==> src/rtl/mem_arb_pkg.sv <==
// Shared types for the IF/DM single-port memory arbiter.
package mem_arb_pkg;

    typedef enum logic [1:0] {
        IDLE = 2'd0,
        BUSY = 2'd1,
        RESP = 2'd2
    } arb_state_e;

    localparam logic OWNER_IF = 1'b0;
    localparam logic OWNER_DM = 1'b1;

endpackage

==> src/rtl/mem_arb_pick.sv <==
// Combinational owner selection: DM wins unless it has used up its burst while IF waits.
module mem_arb_pick
    import mem_arb_pkg::*;
#(
    parameter int unsigned MAX_DM_BURST = 3,
    parameter int unsigned SW           = 2
) (
    input  logic          if_req_i,
    input  logic          dm_req_i,
    input  logic [SW-1:0] dm_streak_i,
    output logic          pick_valid_c_o,
    output logic          pick_owner_c_o
);

    always_comb begin
        pick_valid_c_o = if_req_i | dm_req_i;
        pick_owner_c_o = OWNER_IF;
        if (dm_req_i && (!if_req_i || (dm_streak_i < SW'(MAX_DM_BURST)))) begin
            pick_owner_c_o = OWNER_DM;
        end
    end

endmodule

==> src/rtl/mem_port_arbiter.sv <==
// Single-port memory arbiter between instruction fetch and data memory stage.
// Optional busy timeout with error completion enabled by ARB_TIMEOUT_EN.
module mem_port_arbiter
    import mem_arb_pkg::*;
#(
    parameter int unsigned AW           = 32,
    parameter int unsigned DW           = 32,
    parameter int unsigned MAX_DM_BURST = 3,
    parameter int unsigned TIMEOUT      = 15
) (
    input  logic          CLK,
    input  logic          RST,
    input  logic          IF_REQ,
    input  logic [AW-1:0] IF_ADDR,
    output logic          IF_GNT,
    output logic          IF_DONE,
    input  logic          DM_REQ,
    input  logic          DM_WE,
    input  logic [AW-1:0] DM_ADDR,
    input  logic [DW-1:0] DM_WDATA,
    output logic          DM_GNT,
    output logic          DM_DONE,
    output logic [DW-1:0] RDATA,
    output logic          ERR,
    output logic          MEM_EN,
    output logic          MEM_WE,
    output logic [AW-1:0] MEM_ADDR,
    output logic [DW-1:0] MEM_WDATA,
    input  logic [DW-1:0] MEM_RDATA,
    input  logic          MEM_ACK,
    output logic          MUX_SEL
);

    localparam int unsigned SW = $clog2(MAX_DM_BURST + 1);

    arb_state_e    state_q;
    logic [SW-1:0] dm_streak_q;
    logic          if_gnt_q, dm_gnt_q, if_done_q, dm_done_q;
    logic          mem_en_q, mem_we_q, mux_sel_q;
    logic [AW-1:0] mem_addr_q;
    logic [DW-1:0] mem_wdata_q, rdata_q;
    logic          pick_valid_c, pick_owner_c;

    mem_arb_pick #(
        .MAX_DM_BURST (MAX_DM_BURST),
        .SW           (SW)
    ) u_pick (
        .if_req_i       (IF_REQ),
        .dm_req_i       (DM_REQ),
        .dm_streak_i    (dm_streak_q),
        .pick_valid_c_o (pick_valid_c),
        .pick_owner_c_o (pick_owner_c)
    );

`ifdef ARB_TIMEOUT_EN
    localparam int unsigned TW = $clog2(TIMEOUT + 1);
    logic [TW-1:0] tmo_cnt_q;
    logic          err_q;
    assign ERR = err_q;
`else
    assign ERR = 1'b0;
`endif

    // Arbitration FSM with all outputs held in registers
    always_ff @(posedge CLK or posedge RST) begin
        if (RST) begin
            state_q     <= IDLE;
            dm_streak_q <= '0;
            if_gnt_q    <= 1'b0;
            dm_gnt_q    <= 1'b0;
            if_done_q   <= 1'b0;
            dm_done_q   <= 1'b0;
            mem_en_q    <= 1'b0;
            mem_we_q    <= 1'b0;
            mux_sel_q   <= 1'b0;
            mem_addr_q  <= '0;
            mem_wdata_q <= '0;
            rdata_q     <= '0;
`ifdef ARB_TIMEOUT_EN
            tmo_cnt_q   <= '0;
            err_q       <= 1'b0;
`endif
        end else begin
            case (state_q)
                IDLE: begin
                    if (pick_valid_c) begin
                        state_q   <= BUSY;
                        mem_en_q  <= 1'b1;
                        mux_sel_q <= pick_owner_c;
`ifdef ARB_TIMEOUT_EN
                        tmo_cnt_q <= '0;
`endif
                        if (pick_owner_c == OWNER_DM) begin
                            dm_gnt_q    <= 1'b1;
                            mem_addr_q  <= DM_ADDR;
                            mem_wdata_q <= DM_WDATA;
                            mem_we_q    <= DM_WE;
                            if (dm_streak_q != SW'(MAX_DM_BURST)) begin
                                dm_streak_q <= dm_streak_q + SW'(1);
                            end
                        end else begin
                            if_gnt_q    <= 1'b1;
                            mem_addr_q  <= IF_ADDR;
                            mem_wdata_q <= '0;
                            mem_we_q    <= 1'b0;
                            dm_streak_q <= '0;
                        end
                    end
                end
                BUSY: begin
                    if_gnt_q <= 1'b0;
                    dm_gnt_q <= 1'b0;
                    if (MEM_ACK) begin
                        state_q  <= RESP;
                        mem_en_q <= 1'b0;
                        rdata_q  <= mem_we_q ? '0 : MEM_RDATA;
                        if (mux_sel_q == OWNER_DM) dm_done_q <= 1'b1;
                        else                       if_done_q <= 1'b1;
`ifdef ARB_TIMEOUT_EN
                        err_q    <= 1'b0;
                    end else if (tmo_cnt_q == TW'(TIMEOUT)) begin
                        state_q  <= RESP;
                        mem_en_q <= 1'b0;
                        rdata_q  <= '0;
                        err_q    <= 1'b1;
                        if (mux_sel_q == OWNER_DM) dm_done_q <= 1'b1;
                        else                       if_done_q <= 1'b1;
                    end else begin
                        tmo_cnt_q <= tmo_cnt_q + TW'(1);
`endif
                    end
                end
                RESP: begin
                    if_done_q <= 1'b0;
                    dm_done_q <= 1'b0;
                    state_q   <= IDLE;
                end
                default: state_q <= IDLE;
            endcase
        end
    end

    assign IF_GNT    = if_gnt_q;
    assign DM_GNT    = dm_gnt_q;
    assign IF_DONE   = if_done_q;
    assign DM_DONE   = dm_done_q;
    assign MEM_EN    = mem_en_q;
    assign MEM_WE    = mem_we_q;
    assign MUX_SEL   = mux_sel_q;
    assign MEM_ADDR  = mem_addr_q;
    assign MEM_WDATA = mem_wdata_q;
    assign RDATA     = rdata_q;

endmodule

==> config.mk <==
export PLATFORM = asap7
export DESIGN_NAME = mem_port_arbiter
export DESIGN_NICKNAME = d
export VERILOG_FILES = /design/src/rtl/mem_arb_pkg.sv /design/src/rtl/mem_arb_pick.sv /design/src/rtl/mem_port_arbiter.sv
export SDC_FILE = /design/constraint.sdc
export NUM_CORES = 1
export LEC_CHECK = 0
export ABC_AREA = 0
export BUFFER_PORTS_ARGS = -buffer_cell BUFx2_ASAP7_75t_R
export CORE_AREA = 1 1 13.7 16.5
export CORNER = TC
export CTS_CLUSTER_DIAMETER = 8
export CTS_CLUSTER_SIZE = 40
export DETAILED_ROUTE_END_ITERATION = 8
export DIE_AREA = 0 0 14.7 17.5
export GPL_TIMING_DRIVEN = 0
export PLACE_DENSITY_LB_ADDON = 0.12
export SLEW_MARGIN = 30
export SYNTH_ARGS = -nofsm -noshare
export SYNTH_HDL_FRONTEND = slang
export SYNTH_SLANG_ARGS = --single-unit
==> constraint.sdc <==
# times in ps, capacitances in fF
create_clock -name CLK -period 360 [get_ports CLK]
set_input_delay 54 -clock CLK [delete_from_list [all_inputs] [get_ports CLK]]
set_output_delay 54 -clock CLK [all_outputs]
set_load 0.5 [all_outputs]
-- Word-level counts from Yosys, hierarchy flattened
Index checks and enable logic that the tools add are counted.
- bitwise logic cells: 1
- add/subtract/negate cells: 1
- reductions and logical operators: 15
- magnitude comparators: 1
- multiplexer cells: 25
- equal/unequal tests: 10
- operators by type and width (cell ; number):
    32-bit two-way mux ; 3
    3-bit AND reduction ; 6
    2-bit != test (second input constant) ; 7
    1-bit two-way mux ; 12
    1-bit case mux with 2 select lines ; 5
    2-bit two-way mux ; 4
    2-bit AND reduction ; 3
    2-bit case mux with 2 select lines ; 1
    2-bit nonzero test ; 2
    2-bit by 1-bit adder with 2-bit output (second input constant) ; 1
    2-bit by 1-bit equality test with 1-bit output (second input constant) ; 1
    2-bit equality test (second input constant) ; 1
    2-bit zero test ; 1
    2-bit less-than comparator (second input constant) ; 1
    2-bit by 1-bit != test with 1-bit output (second input constant) ; 1
    1-bit logical AND ; 1
    1-bit zero test ; 1
    1-bit logical OR ; 1
    1-bit OR ; 1
- logic and storage cells: 65
- register bits: 107

-- Logic depth before layout (Yosys ltp)
Gate-level depths: netlist (run 1).
- word-level depth: 7
- depth in mapped cells: 7
- depth with buffers taken out: 6

-- By module
Synthesis (run 1) repeated with hierarchy kept, for this count alone.
- cells, all modules: 545
- area total of the unflattened synthesis: 75.524 µm²
- by module, submodules not included (module ; times used ; cells each ; area each (µm²) ; seq. area each (µm²)):
    mem_port_arbiter ; 1 ; 541 ; 75.116 ; 40.562
    mem_arb_pick ; 1 ; 4 ; 0.408 ; 0.000

-- Worst setup path before layout (run 1)
No wires, ideal clock.
- kind: register to register
- start point: register state_q[1]
- end point: register mem_wdata_q[0] (netlist: MEM_WDATA[0])
- period minus slack after synthesis: 233.9 ps
- path slack: 126.1 ps
- stages on the path, launching flop included: 6
- data arrival time: 215.0 ps
- buffers on the path: 2
- path through: DFFASRHQNx1 -> AND2x4 -> OAI21x1 -> BUFx2 -> BUFx2 -> AO22x2
- cells in the longest elaborated chain, start to end: 2
- RTL lines (item ; RTL line ; text):
    start, declared ; mem_port_arbiter.sv:36 ; arb_state_e state_q;
    start signal, assigned ; mem_port_arbiter.sv:67 ; state_q <= IDLE;
    start signal, assigned ; mem_port_arbiter.sv:87 ; state_q <= BUSY;
    start signal, assigned ; mem_port_arbiter.sv:114 ; state_q <= RESP;
    2-bit zero test ; mem_port_arbiter.sv:84 ; case (state_q)
    2-bit AND reduction (no line) ; - ;
    end signal, assigned ; mem_port_arbiter.sv:77 ; mem_wdata_q <= '0;
    end signal, assigned ; mem_port_arbiter.sv:96 ; mem_wdata_q <= DM_WDATA;
    end signal, assigned ; mem_port_arbiter.sv:104 ; mem_wdata_q <= '0;
    end, declared ; mem_port_arbiter.sv:41 ; logic [DW-1:0] mem_wdata_q, rdata_q;
Every way passes these cells.
A chain may end at the register's enable or synchronous reset.

-- Worst setup path in the final report (run 1)
- start point: register state_q[1]
- end point: register mem_wdata_q[27] (netlist: MEM_WDATA[27])
The elaborated chain is that of the path after synthesis.

==> results of run 1 <==
critical path, stage by stage, from the launching register on:
cell and delay, ps:
DFFASRHQNx1 85, AND2x4 38, OAI21x1 18, BUFx2 41
BUFx2 39, AO22x2 31
power by group:
group          internal, uW  leakage [uW]  switching (uW)
Sequential              549        0.0178            55.2
Clock                  77.5       0.00222             116
Combinational           390        0.0423             323
how the worst min path moves through the flow:
stage                             from             to  slack [ps]
after floorplan                MEM_ACK     state_q[0]          50
after global placement          MEM_EN         MEM_EN          57
after detailed placement        MEM_EN         MEM_EN          58
after CTS                 DM_WDATA[12]  MEM_WDATA[12]        0.09
after global routing        IF_ADDR[8]    MEM_ADDR[8]           3
final                       IF_ADDR[4]    MEM_ADDR[4]           9
cells in the mapped netlist:
cell	count	area [um2]
AND2x4	1	0.146
AND3x1	37	3.24
AND3x2	1	0.102
AO21x1	38	3.32
AO222x2	32	5.60
AO22x1	13	1.71
AO22x2	20	2.92
AOI21x1	2	0.233
BUFx2	19	1.39
BUFx3	5	0.437
BUFx6f	4	0.583
DFFASRHQNx1	107	40.6
INVx1	107	4.68
INVx2	2	0.117
INVx3	1	0.0729
NAND2x1	2	0.175
OA21x2	5	0.510
OAI21x1	4	0.467
OR2x6	1	0.175
OR3x1	1	0.0875
TIEHIx1	1	0.0437
TIELOx1	1	0.0437
stage by stage:
stage / cells / util (%) / TNS (ps) / hold slack, ps / total power [uW]
finish: 912 / 49.8 / 0 / 9.05 / 1510
global route: 912 / 49.8 / 0 / 3.04 / 1580
CTS: 910 / 49.7 / 0 / 0.0905 / 1530
detailed placement: 861 / 47.6 / 0 / 57.7 / 1330
global placement: 859 / 47.2 / -7148 / 57.4 / 1320
floorplan: 510 / - / 0 / 50.4 / 1070
routing by layer:
metal | global-route usage, % | share of wire, %
M7 | 0 | 0
M6 | 0 | 0
M4 | 4.54 | 14
M5 | 3.77 | 6.6
M3 | 15.5 | 45
M2 | 16.1 | 34
logic make-up (layout without fill, tap and decap cells):
family / Yosys count / in the layout
other: 2 / 108
AO/OA/AOI/OAI: 114 / 114
buffers and inverters: 138 / 426
flip-flops: 107 / 107
AND/OR/NAND/NOR: 43 / 43
area by class of cell:
cell class                 count  area (um2)  area share [%]
clock inverter                 4       0.379           0.392
tap                          114        3.32            3.43
multi-input combinational    157        18.7            19.3
clock buffer                  12        1.40            1.45
tie                          108        4.72            4.88
inverter                     110        4.91            5.07
timing repair buffer         272        20.4            21.1
sequential                   107        40.6            41.9
buffer                        28        2.41            2.48
registers in the layout, summed over array words and instances, names as in the netlist:
signal / flops
IF_GNT: 1
MEM_EN: 1
IF_DONE: 1
MEM_WE: 1
dm_streak_q: 2
state_q: 2
MUX_SEL: 1
DM_DONE: 1
MEM_WDATA: 32
MEM_ADDR: 32
RDATA: 32
DM_GNT: 1
==> impl_metrics.csv, run 1 <==
group,metric,value,unit
detailed_routing,postRouteWirelength,1700,um
cts,h_tree_levels,3,
cts,post_cts_resized,0,
global_routing,grt_use_total,8.06,%
sta,timing.fmax,3.68,GHz
final_layout,post-route-cell-area,96.8,um2
setup_path,timing.rr.start,"state_q[1]",
yosys,synth.ff_latch_count,107,
min_path,worst_hold_path.num_cells,2,
setup_path,required,410,ps
setup_path,r2r.worst_path.cells,5,
setup_path,timing.reg2reg.setup_slack,89,ps
placed_design,routabilityCongestion,0.596,
sta,final-setup-viol-count,0,
setup_path,worstPathMaxFanout,10,
detailed_routing,post-route-drc-count,0,
detailed_routing,route.m3.wl,770,um
detailed_routing,m2_layer_wirelength_in_the_final_routing,579,um
final_layout,most-common-layout-cells,"BUFx2, DFFASRHQNx1, TIEHIx1",
setup_path,regToRegEndpoint,"MEM_WDATA[27]",
setup_path,worst-endpoint-arrival,322,ps
yosys,synth_comb_area_leader,"compound AO/OA/AOI/OAI gates",
final_layout,antenna_cells_inserted,0,
cts,numClockSinks,107,
final_layout,drive_gt1_share,47.6,%
die,die_height,17.5,um
cts,worstSkewPairLatency,65,ps
cts,path_clk_slew,30,ps
final_layout,num-fill-cells,1022,
yosys,synth_area,66.6,um2
yosys,syn-mean-instance-area,0.165,um2
sta,worstMarginPinSlew,90.8,ps
yosys,synth-seq-area-share,60.9,%
detailed_routing,routed_via_density,5.88,
sta,slew_headroom,71.6,%
cts,holdBufCountCts,33,
global_routing,grt_overflow,0,
power,power_density,15600,mW/mm2
min_path,hold_wc_path_type,"primary input to flop",
die,core,194,um2
detailed_routing,route.m4.wl,234,um
setup_path,timing.critical_path.to_type,"flop",
placed_design,pre_cts_ws,91.9,ps
detailed_routing,route.antenna.remaining_nets,0,
final_layout,mostFrequentLayoutCell,"BUFx2",
cts,cts_inserted_buffers,9,
cts,post_cts.repair.setup_buffers,0,
global_routing,number_of_global_route_vias_before_repair,5471,
yosys,synthSimpleGateAreaFrac,5.89,%
sta,final.period_utilization,75.4,%
run,drv.max_cap_violation_count,0,
setup_path,critical_path_class,"flop to flop",
sta,clock-skew-final,4.12,ps
die,start_util,34.2,%
sta,min_period,271,ps
sta,max_slew_violation_total_from_the_final_report,0,
die,fp.dieW,14.7,um
final_layout,final_net_count,927,
yosys,synth-xor-area-share,0,%
die,number_of_cell_rows,57,
detailed_routing,routed_wire_length_per_instance,1.86,um
run_status,run_status,"complete, no violations",
placed_design,dp_hpwl,1350,um
yosys,yosysUniqueCellTypes,22,
detailed_routing,route.vias.total,5358,
global_routing,first_pass_grt_wire_length,2630,um
sta,total_count_of_hold_check_failures_in_the_final_report,0,
setup_path,launching_element_type_of_the_critical_path,"flop",
die,die-area,257,um2
power,worst_ir_drop_vdd,3.13,mV
sta,setup_slack,88.6,ps
placed_design,numPortBuffers,235,
die,design.portCount,238,
power,leakagePower,0.0624,uW
yosys,synth-compound-area-share,22.2,%
global_routing,pin_count_of_the_biggest_net_entering_global_routing,43,
cts,root_buffer_master,"BUFx4",
cts,clockBufferDepth,2,
yosys,synth-warning-count,1,
setup_path,crit_end,"MEM_WDATA[27]",
detailed_routing,drt-initial-drc-count,130,
final_layout,area_growth,45.4,%
setup_path,startpoint,"state_q[1]",
yosys,synth-adder-area-share,0,%
cts,tritoncts,"built",
yosys,synthCells,404,
detailed_routing,drt_pass1_iterations,4,
placed_design,placedInstanceArea,92.5,um2
sta,rsz0062_at_grt,"false",
(Power assumes the default switching activity.)
==> run 2, diff against run 1 <==
--- a/config.mk
+++ b/config.mk
@@ -5,14 +5,14 @@
 export SDC_FILE = /design/constraint.sdc
 export NUM_CORES = 1
 export LEC_CHECK = 0
-export ABC_AREA = 0
+export ABC_AREA = 1
 export BUFFER_PORTS_ARGS = -buffer_cell BUFx2_ASAP7_75t_R
-export CORE_AREA = 1 1 13.7 16.5
+export CORE_AREA = 1 1 15.1 18
 export CORNER = TC
 export CTS_CLUSTER_DIAMETER = 8
 export CTS_CLUSTER_SIZE = 40
 export DETAILED_ROUTE_END_ITERATION = 8
-export DIE_AREA = 0 0 14.7 17.5
+export DIE_AREA = 0 0 16.1 19
 export GPL_TIMING_DRIVEN = 0
 export PLACE_DENSITY_LB_ADDON = 0.12
 export SLEW_MARGIN = 30
==> constraint.sdc (replaced) <==
# times in ps, capacitances in fF
create_clock -name CLK -period 253 [get_ports CLK]
set_input_delay 37.95 -clock CLK [delete_from_list [all_inputs] [get_ports CLK]]
set_output_delay 37.95 -clock CLK [all_outputs]
set_load 0.5 [all_outputs]
==> run 2 against run 1 <==
  * First-iteration DRC count shrank 15%
  * Sequential cell count is the same
  * Combinational power grew 100%
  * Setup slack lost 79 ps
  * Wire length grew 24%
  * Maximum frequency grew 11%
  * Clock skew grew 0.17 ps
  * Largest power group unchanged
==> impl_metrics.csv, run 2 <==
group,metric,value,unit
final_layout,mostFrequentLayoutCell,"BUFx2",
yosys,asyncSetResetFlopFracSynth,100,%
setup_path,worstPathMaxFanout,10,
sta,hold-worst-slack,2.65,ps
power,power.share.sequential,36.3,%
global_routing,grt_overflow,0,
cts,numClockSinks,107,
detailed_routing,post-route-drc-count,0,
global_routing,grt_use_total,8.43,%
detailed_routing,drt_pass1_iterations,4,
sta,setup_slack,9.40,ps
power,switching_power,1070,uW
die,die-area,306,um2
setup_path,required,304,ps
setup_path,timing.critical_path.to_type,"flop",
yosys,post_synth_most_frequent_cells,"INVx1, DFFASRHQNx1, AOI21x1",
placed_design,pre_cts_ws,-10.3,ps
die,design.portCount,238,
power,switching_share,39.7,%
setup_path,critical_path_class,"flop to flop",
die,core,235,um2
setup_path,crit_path_max_incr_delay,73,ps
final_layout,most-common-layout-cells,"BUFx2, INVx1, DFFASRHQNx1, TIEHIx1, AOI21x1",
detailed_routing,routed_wire_length_per_instance,1.57,um
cts,cts_inserted_buffers,9,
detailed_routing,drt-initial-drc-count,111,
cts,path_clk_slew,32,ps
sta,total_count_of_hold_check_failures_in_the_final_report,0,
global_routing,pin_count_of_the_biggest_net_entering_global_routing,50,
yosys,syn-mean-instance-area,0.135,um2
placed_design,numPortBuffers,236,
min_path,hold_wc_path_type,"primary input to flop",
yosys,synth.most_common_cell,"INVx1",
sta,min_period,244,ps
cts,h_tree_levels,3,
sta,timing.fmax,4.11,GHz
sta,slew_headroom,77.8,%
sta,final.period_utilization,96.3,%
placed_design,dp_hpwl,1510,um
power,power_density,21000,mW/mm2
yosys,synth_area,81.3,um2
detailed_routing,routed_via_density,5.31,
setup_path,critPathSlowestCell,"DFFASRHQNx1",
final_layout,area_growth,58.0,%
yosys,synthCells,603,
die,start_util,34.6,%
detailed_routing,postRouteWirelength,2100,um
die,number_of_cell_rows,62,
cts,tritoncts,"built",
yosys,post-synth-top-area-fraction,49.9,%
die,die_height,19,um
power,worst_ir_drop_vdd,6.53,mV
power,leakagePower,0.0891,uW
power,power.share.clock,10.2,%
run_status,run_status,"complete, no violations",
sta,final-setup-viol-count,0,
global_routing,number_of_global_route_vias_before_repair,7132,
placed_design,placedInstanceArea,108,um2
sta,clock-skew-final,4.29,ps
sta,rsz0062_at_grt,"true",
cts,root_buffer_master,"BUFx4",
placed_design,routabilityCongestion,0.545,
yosys,synth-seq-area-share,49.9,%
yosys,synth.top_cells.by_area,"DFFASRHQNx1, AOI21x1, INVx1",
yosys,synth_top_cell_by_area,"DFFASRHQNx1",
setup_path,launching_element_type_of_the_critical_path,"flop",
cts,clockBufferDepth,2,
yosys,synth-warning-count,1,
yosys,synth_ff_type,"DFFASRHQNx1",
sta,max_slew_violation_total_from_the_final_report,0,
final_layout,antenna_cells_inserted,0,
run,drv.max_cap_violation_count,0,
yosys,synth.ff_latch_count,107,
yosys,yosysUniqueCellTypes,20,
final_layout,final_net_count,1341,
setup_path,worst-endpoint-arrival,294,ps
global_routing,first_pass_grt_wire_length,3370,um
sta,worstMarginPinSlew,71.0,ps
final_layout,post-route-cell-area,128,um2
final_layout,drive_gt1_share,47.7,%
cts,worstSkewPairLatency,67,ps
detailed_routing,route.antenna.remaining_nets,0,
final_layout,utilization,54.6,%
detailed_routing,route.vias.total,7099,
power,power.combinational.fraction,53.6,%
power,power.internal,1620,uW
die,fp.dieW,16.1,um
setup_path,most_frequent_cp_cell,"AOI21x1",
setup_path,cp_cell_sequence,"BUFx3 -> NAND2x2 -> AOI21x1 -> BUFx6f -> BUFx4f -> AOI21x1 -> NAND2x1",
[run 2: changes by cell type after synthesis, moves of 20 or more]
cell     previous run  this run
INVx1             107       141
NAND2x1             2        70
AND3x1             37         1
AND2x2              0        35
NOR2x1              0        67
AO222x2            32         0
AO22x2             20         0
AOI21x1             2       100
[run 2: kinds of logic (layout without fill, tap and decap cells)]
kind of cell	count (synthesis)	count (layout)	share of synthesized area, %
AO/OA/AOI/OAI	142	142	19.1
AND/OR/NAND/NOR	178	178	19.5
flip-flops	107	107	49.9
other	2	108	0.108
buffers and inverters	174	677	11.3
[run 2: routing by layer]
layer / part of all wire [%] / global-route usage (%) / wire length [um] / vias to the layer above
M1: - / - / - / 2883
M2: 38 / 17.9 / 790 / 3720
M3: 48 / 16.7 / 998 / 361
M7: 0 / 0 / 0 / -
M6: 0 / 0 / 0 / 0
M5: 6.0 / 3.47 / 127 / 0
M4: 8.8 / 3.50 / 184 / 135
[run 2: path summary, 6_finish.rpt]
path / startpoint / slack, ps / endpoint / depth (start not counted)
max reg2reg: state_q[1] / 9 / MEM_ADDR[6] / 7
max: state_q[1] / 9 / MEM_ADDR[6] / 7
min reg2reg: MEM_EN / 55 / MEM_EN / 1
max in group asynchronous: RST / 134 / MEM_ADDR[2] / 6
min: DM_ADDR[2] / 3 / MEM_ADDR[2] / 4
min in group asynchronous: RST / 3 / RDATA[19] / 4
[run 2: stage by stage]
stage | power, uW | TNS, ps | std cells
floorplan | 1890 | 0 | 709
global placement | 2300 | -231 | 1069
detailed placement | 2310 | -256 | 1071
CTS | 2660 | -2.84 | 1303
global route | 2820 | -7.49 | 1336
finish | 2690 | 0 | 1336
[run 2: timing repair]
| item | CTS | global route |
|---|---|---|
| hold endpoints to repair | 112 | 13 |
| hold buffers | 208 | 14 |
| gates resized for setup | 2 | 16 |
| setup endpoints to repair | 56 | 79 |
| setup buffers | 8 | 16 |
| gates cloned | 0 | 3 |
| pin swaps | 2 | 5 |
[run 2: final cells by class]
| cell class | instances | area (um2) |
|---|---|---|
| buffer | 31 | 3.25 |
| clock buffer | 10 | 1.09 |
| clock inverter | 6 | 0.598 |
| fill | 1305 | 107 |
| inverter | 143 | 6.34 |
| multi-input combinational | 320 | 31.5 |
| sequential | 107 | 40.6 |
| tap | 124 | 3.62 |
| tie | 108 | 4.72 |
| timing repair buffer | 487 | 36.7 |
[run 2: power groups by stage]
| stage | registers [uW] | logic, uW | clock network [uW] |
|---|---|---|---|
| after floorplan | 982 | 906 | 0 |
| after global placement | 1000 | 1300 | 0 |
| after detailed placement | 1000 | 1310 | 0 |
| after CTS | 980 | 1400 | 282 |
| after global routing | 994 | 1540 | 296 |
| final | 976 | 1440 | 274 |
[run 2: critical path, delay by kind of cell, from the launching register on]
family	cells	cell delay [ps]
flip-flops	1	73
AND/OR/NAND/NOR	2	28
buffers and inverters	3	86
AO/OA/AOI/OAI	2	36
==> run 3, diff against run 2 <==
--- a/config.mk
+++ b/config.mk
@@ -5,14 +5,13 @@
 export SDC_FILE = /design/constraint.sdc
 export NUM_CORES = 1
 export LEC_CHECK = 0
-export ABC_AREA = 1
 export BUFFER_PORTS_ARGS = -buffer_cell BUFx2_ASAP7_75t_R
-export CORE_AREA = 1 1 15.1 18
+export CORE_AREA = 1 1 13.7 16.5
 export CORNER = TC
 export CTS_CLUSTER_DIAMETER = 8
 export CTS_CLUSTER_SIZE = 40
 export DETAILED_ROUTE_END_ITERATION = 8
-export DIE_AREA = 0 0 16.1 19
+export DIE_AREA = 0 0 14.7 17.5
 export GPL_TIMING_DRIVEN = 0
 export PLACE_DENSITY_LB_ADDON = 0.12
 export SLEW_MARGIN = 30
==> run 3 against run 2 <==
  * Clock skew decreased by 0.21 ps
  * Wire length decreased by 13%
  * Cell count decreased by 22%
  * Power decreased by 18%
  * Register-to-register slack got worse by 2 ps
==> impl_metrics.csv, run 3 (same netlist as run 1, synthesis figures left out) <==
group,metric,value,unit
setup_path,worstPathMaxFanout,10,
sta,final.period_utilization,96.9,%
detailed_routing,routed_via_density,5.75,
detailed_routing,route.antenna.remaining_nets,0,
setup_path,crit_path_max_incr_delay,71,ps
die,design.portCount,238,
final_layout,most-common-layout-cells,"BUFx2, DFFASRHQNx1, TIEHIx1",
detailed_routing,postRouteWirelength,1840,um
placed_design,routabilityCongestion,0.585,
final_layout,area_growth,60.8,%
die,core,194,um2
cts,tritoncts,"built",
final_layout,antenna_cells_inserted,0,
sta,timing.fmax,4.08,GHz
power,worst_ir_drop_vdd,5.02,mV
run_status,run_status,"complete, no violations",
detailed_routing,drt-initial-drc-count,132,
detailed_routing,route.vias.total,6019,
setup_path,cpLargestDelayFamily,"buffers and inverters",
min_path,hold_wc_path_type,"primary input to flop",
detailed_routing,drt_pass1_iterations,3,
sta,slew_headroom,82.3,%
cts,numClockSinks,107,
global_routing,grt_use_total,8.64,%
sta,clock-skew-final,4.09,ps
setup_path,cp_cell_sequence,"AND2x4 -> OAI21x1 -> BUFx3 -> BUFx2 -> AO22x2",
sta,max_slew_violation_total_from_the_final_report,0,
power,report.power.total,2220,uW
setup_path,launching_element_type_of_the_critical_path,"flop",
die,die-area,257,um2
run,drv.max_cap_violation_count,0,
cts,cts_inserted_buffers,9,
setup_path,worst-endpoint-arrival,295,ps
final_layout,final_net_count,1062,
sta,rsz0062_at_grt,"false",
final_layout,utilization,55.1,%
sta,hold-worst-slack,2.73,ps
final_layout,num-fill-cells,978,
power,power_density,20700,mW/mm2
power,leakagePower,0.0725,uW
detailed_routing,post-route-drc-count,0,
detailed_routing,routed_wire_length_per_instance,1.75,um
final_layout,drive_gt1_share,55.3,%
setup_path,worst-path-buf-inv,2,
sta,worstMarginPinSlew,56.7,ps
cts,h_tree_levels,3,
die,fp.dieW,14.7,um
die,die_height,17.5,um
cts,worstSkewPairLatency,66,ps
cts,path_clk_slew,29,ps
global_routing,grt_overflow,0,
sta,min_period,245,ps
placed_design,pre_cts_ws,-12.9,ps
placed_design,numPortBuffers,235,
sta,total_count_of_hold_check_failures_in_the_final_report,0,
cts,root_buffer_master,"BUFx4",
setup_path,critPathSlowestCell,"DFFASRHQNx1",
global_routing,pin_count_of_the_biggest_net_entering_global_routing,40,
final_layout,mostFrequentLayoutCell,"BUFx2",
setup_path,critical_path_class,"flop to flop",
placed_design,dp_hpwl,1360,um
die,number_of_cell_rows,57,
sta,setup_slack,7.75,ps
die,start_util,34.2,%
global_routing,number_of_global_route_vias_before_repair,6040,
global_routing,first_pass_grt_wire_length,2840,um
setup_path,required,303,ps
sta,final-setup-viol-count,0,
setup_path,timing.critical_path.to_type,"flop",
cts,clockBufferDepth,2,
run 3: cell count changes in the layout (fill, tap and decap cells not counted), moves of 4 or more:
cell / before / now
AND2x2: 35 / 0
BUFx4f: 6 / 0
AND3x1: 1 / 37
NAND2x1: 69 / 1
INVx1: 140 / 106
AOI21x1: 100 / 2
OA21x2: 0 / 5
INVx4: 0 / 4
AO22x2: 0 / 20
NOR2x1: 67 / 0
BUFx2: 471 / 418
AO22x1: 0 / 13
AO222x2: 0 / 32
BUFx3: 29 / 10
run 3: layout make-up:
class | instances | area, um2 | share of cell area, %
Inverter | 110 | 4.93 | 4.60
Sequential cell | 107 | 40.6 | 37.9
Buffer | 28 | 2.54 | 2.37
Tie cell | 108 | 4.72 | 4.41
Clock inverter | 3 | 0.248 | 0.231
Timing Repair Buffer | 407 | 30.6 | 28.6
Clock buffer | 13 | 1.44 | 1.35
Tap cell | 114 | 3.32 | 3.10
Multi-Input combinational cell | 157 | 18.7 | 17.5
run 3: final timing paths:
path,slack [ps],end,from,cells after the start
setup / recovery,8,MEM_WDATA[24],state_q[0],5
hold / removal,3,MEM_WDATA[11],DM_WDATA[11],3
setup reg to reg,8,MEM_WDATA[24],state_q[0],5
hold reg to reg,57,MEM_EN,MEM_EN,1
max in group asynchronous,118,RDATA[15],RST,7
min in group asynchronous,8,MEM_ADDR[2],RST,4
run 3: power breakdown:
part           internal [uW]  leakage (uW)  total (uW)  switching (uW)
logic                    608        0.0527        1090             484
registers                782        0.0178         858            76.4
clock network            107       0.00204         268             161
total                   1500        0.0725        2220             721
run 3: worst reg2reg max path: stages, from the launching register on:
cell and delay (ps):
DFFASRHQNx1 71, AND2x4 32, OAI21x1 20, BUFx3 37
BUFx2 38, AO22x2 32
run 3: through the flow:
stage                     area, um2  cells  TNS, ps
after global routing            107   1047        0
after detailed placement       92.8    862     -241
final                           107   1047        0
after CTS                       106   1031        0
after floorplan                71.3    510        0
after global placement         91.7    859     -268
run 3: repair_timing:
item | 4_1_cts | 5_1_grt
resized for setup | 0 | 7
hold endpoints to repair | 115 | 12
setup buffers | 2 | 4
endpoints found under the setup margin | 45 | 69
hold buffers | 151 | 12
run 3: routing by layer:
layer / wire length (um) / share of wire, % / global-route usage [%]
M2: 633 / 34 / 17.8
M3: 869 / 47 / 17.1
M4: 223 / 12 / 4.23
M5: 109 / 5.9 / 3.50
M6: 0 / 0 / 0
M7: 0 / 0 / 0
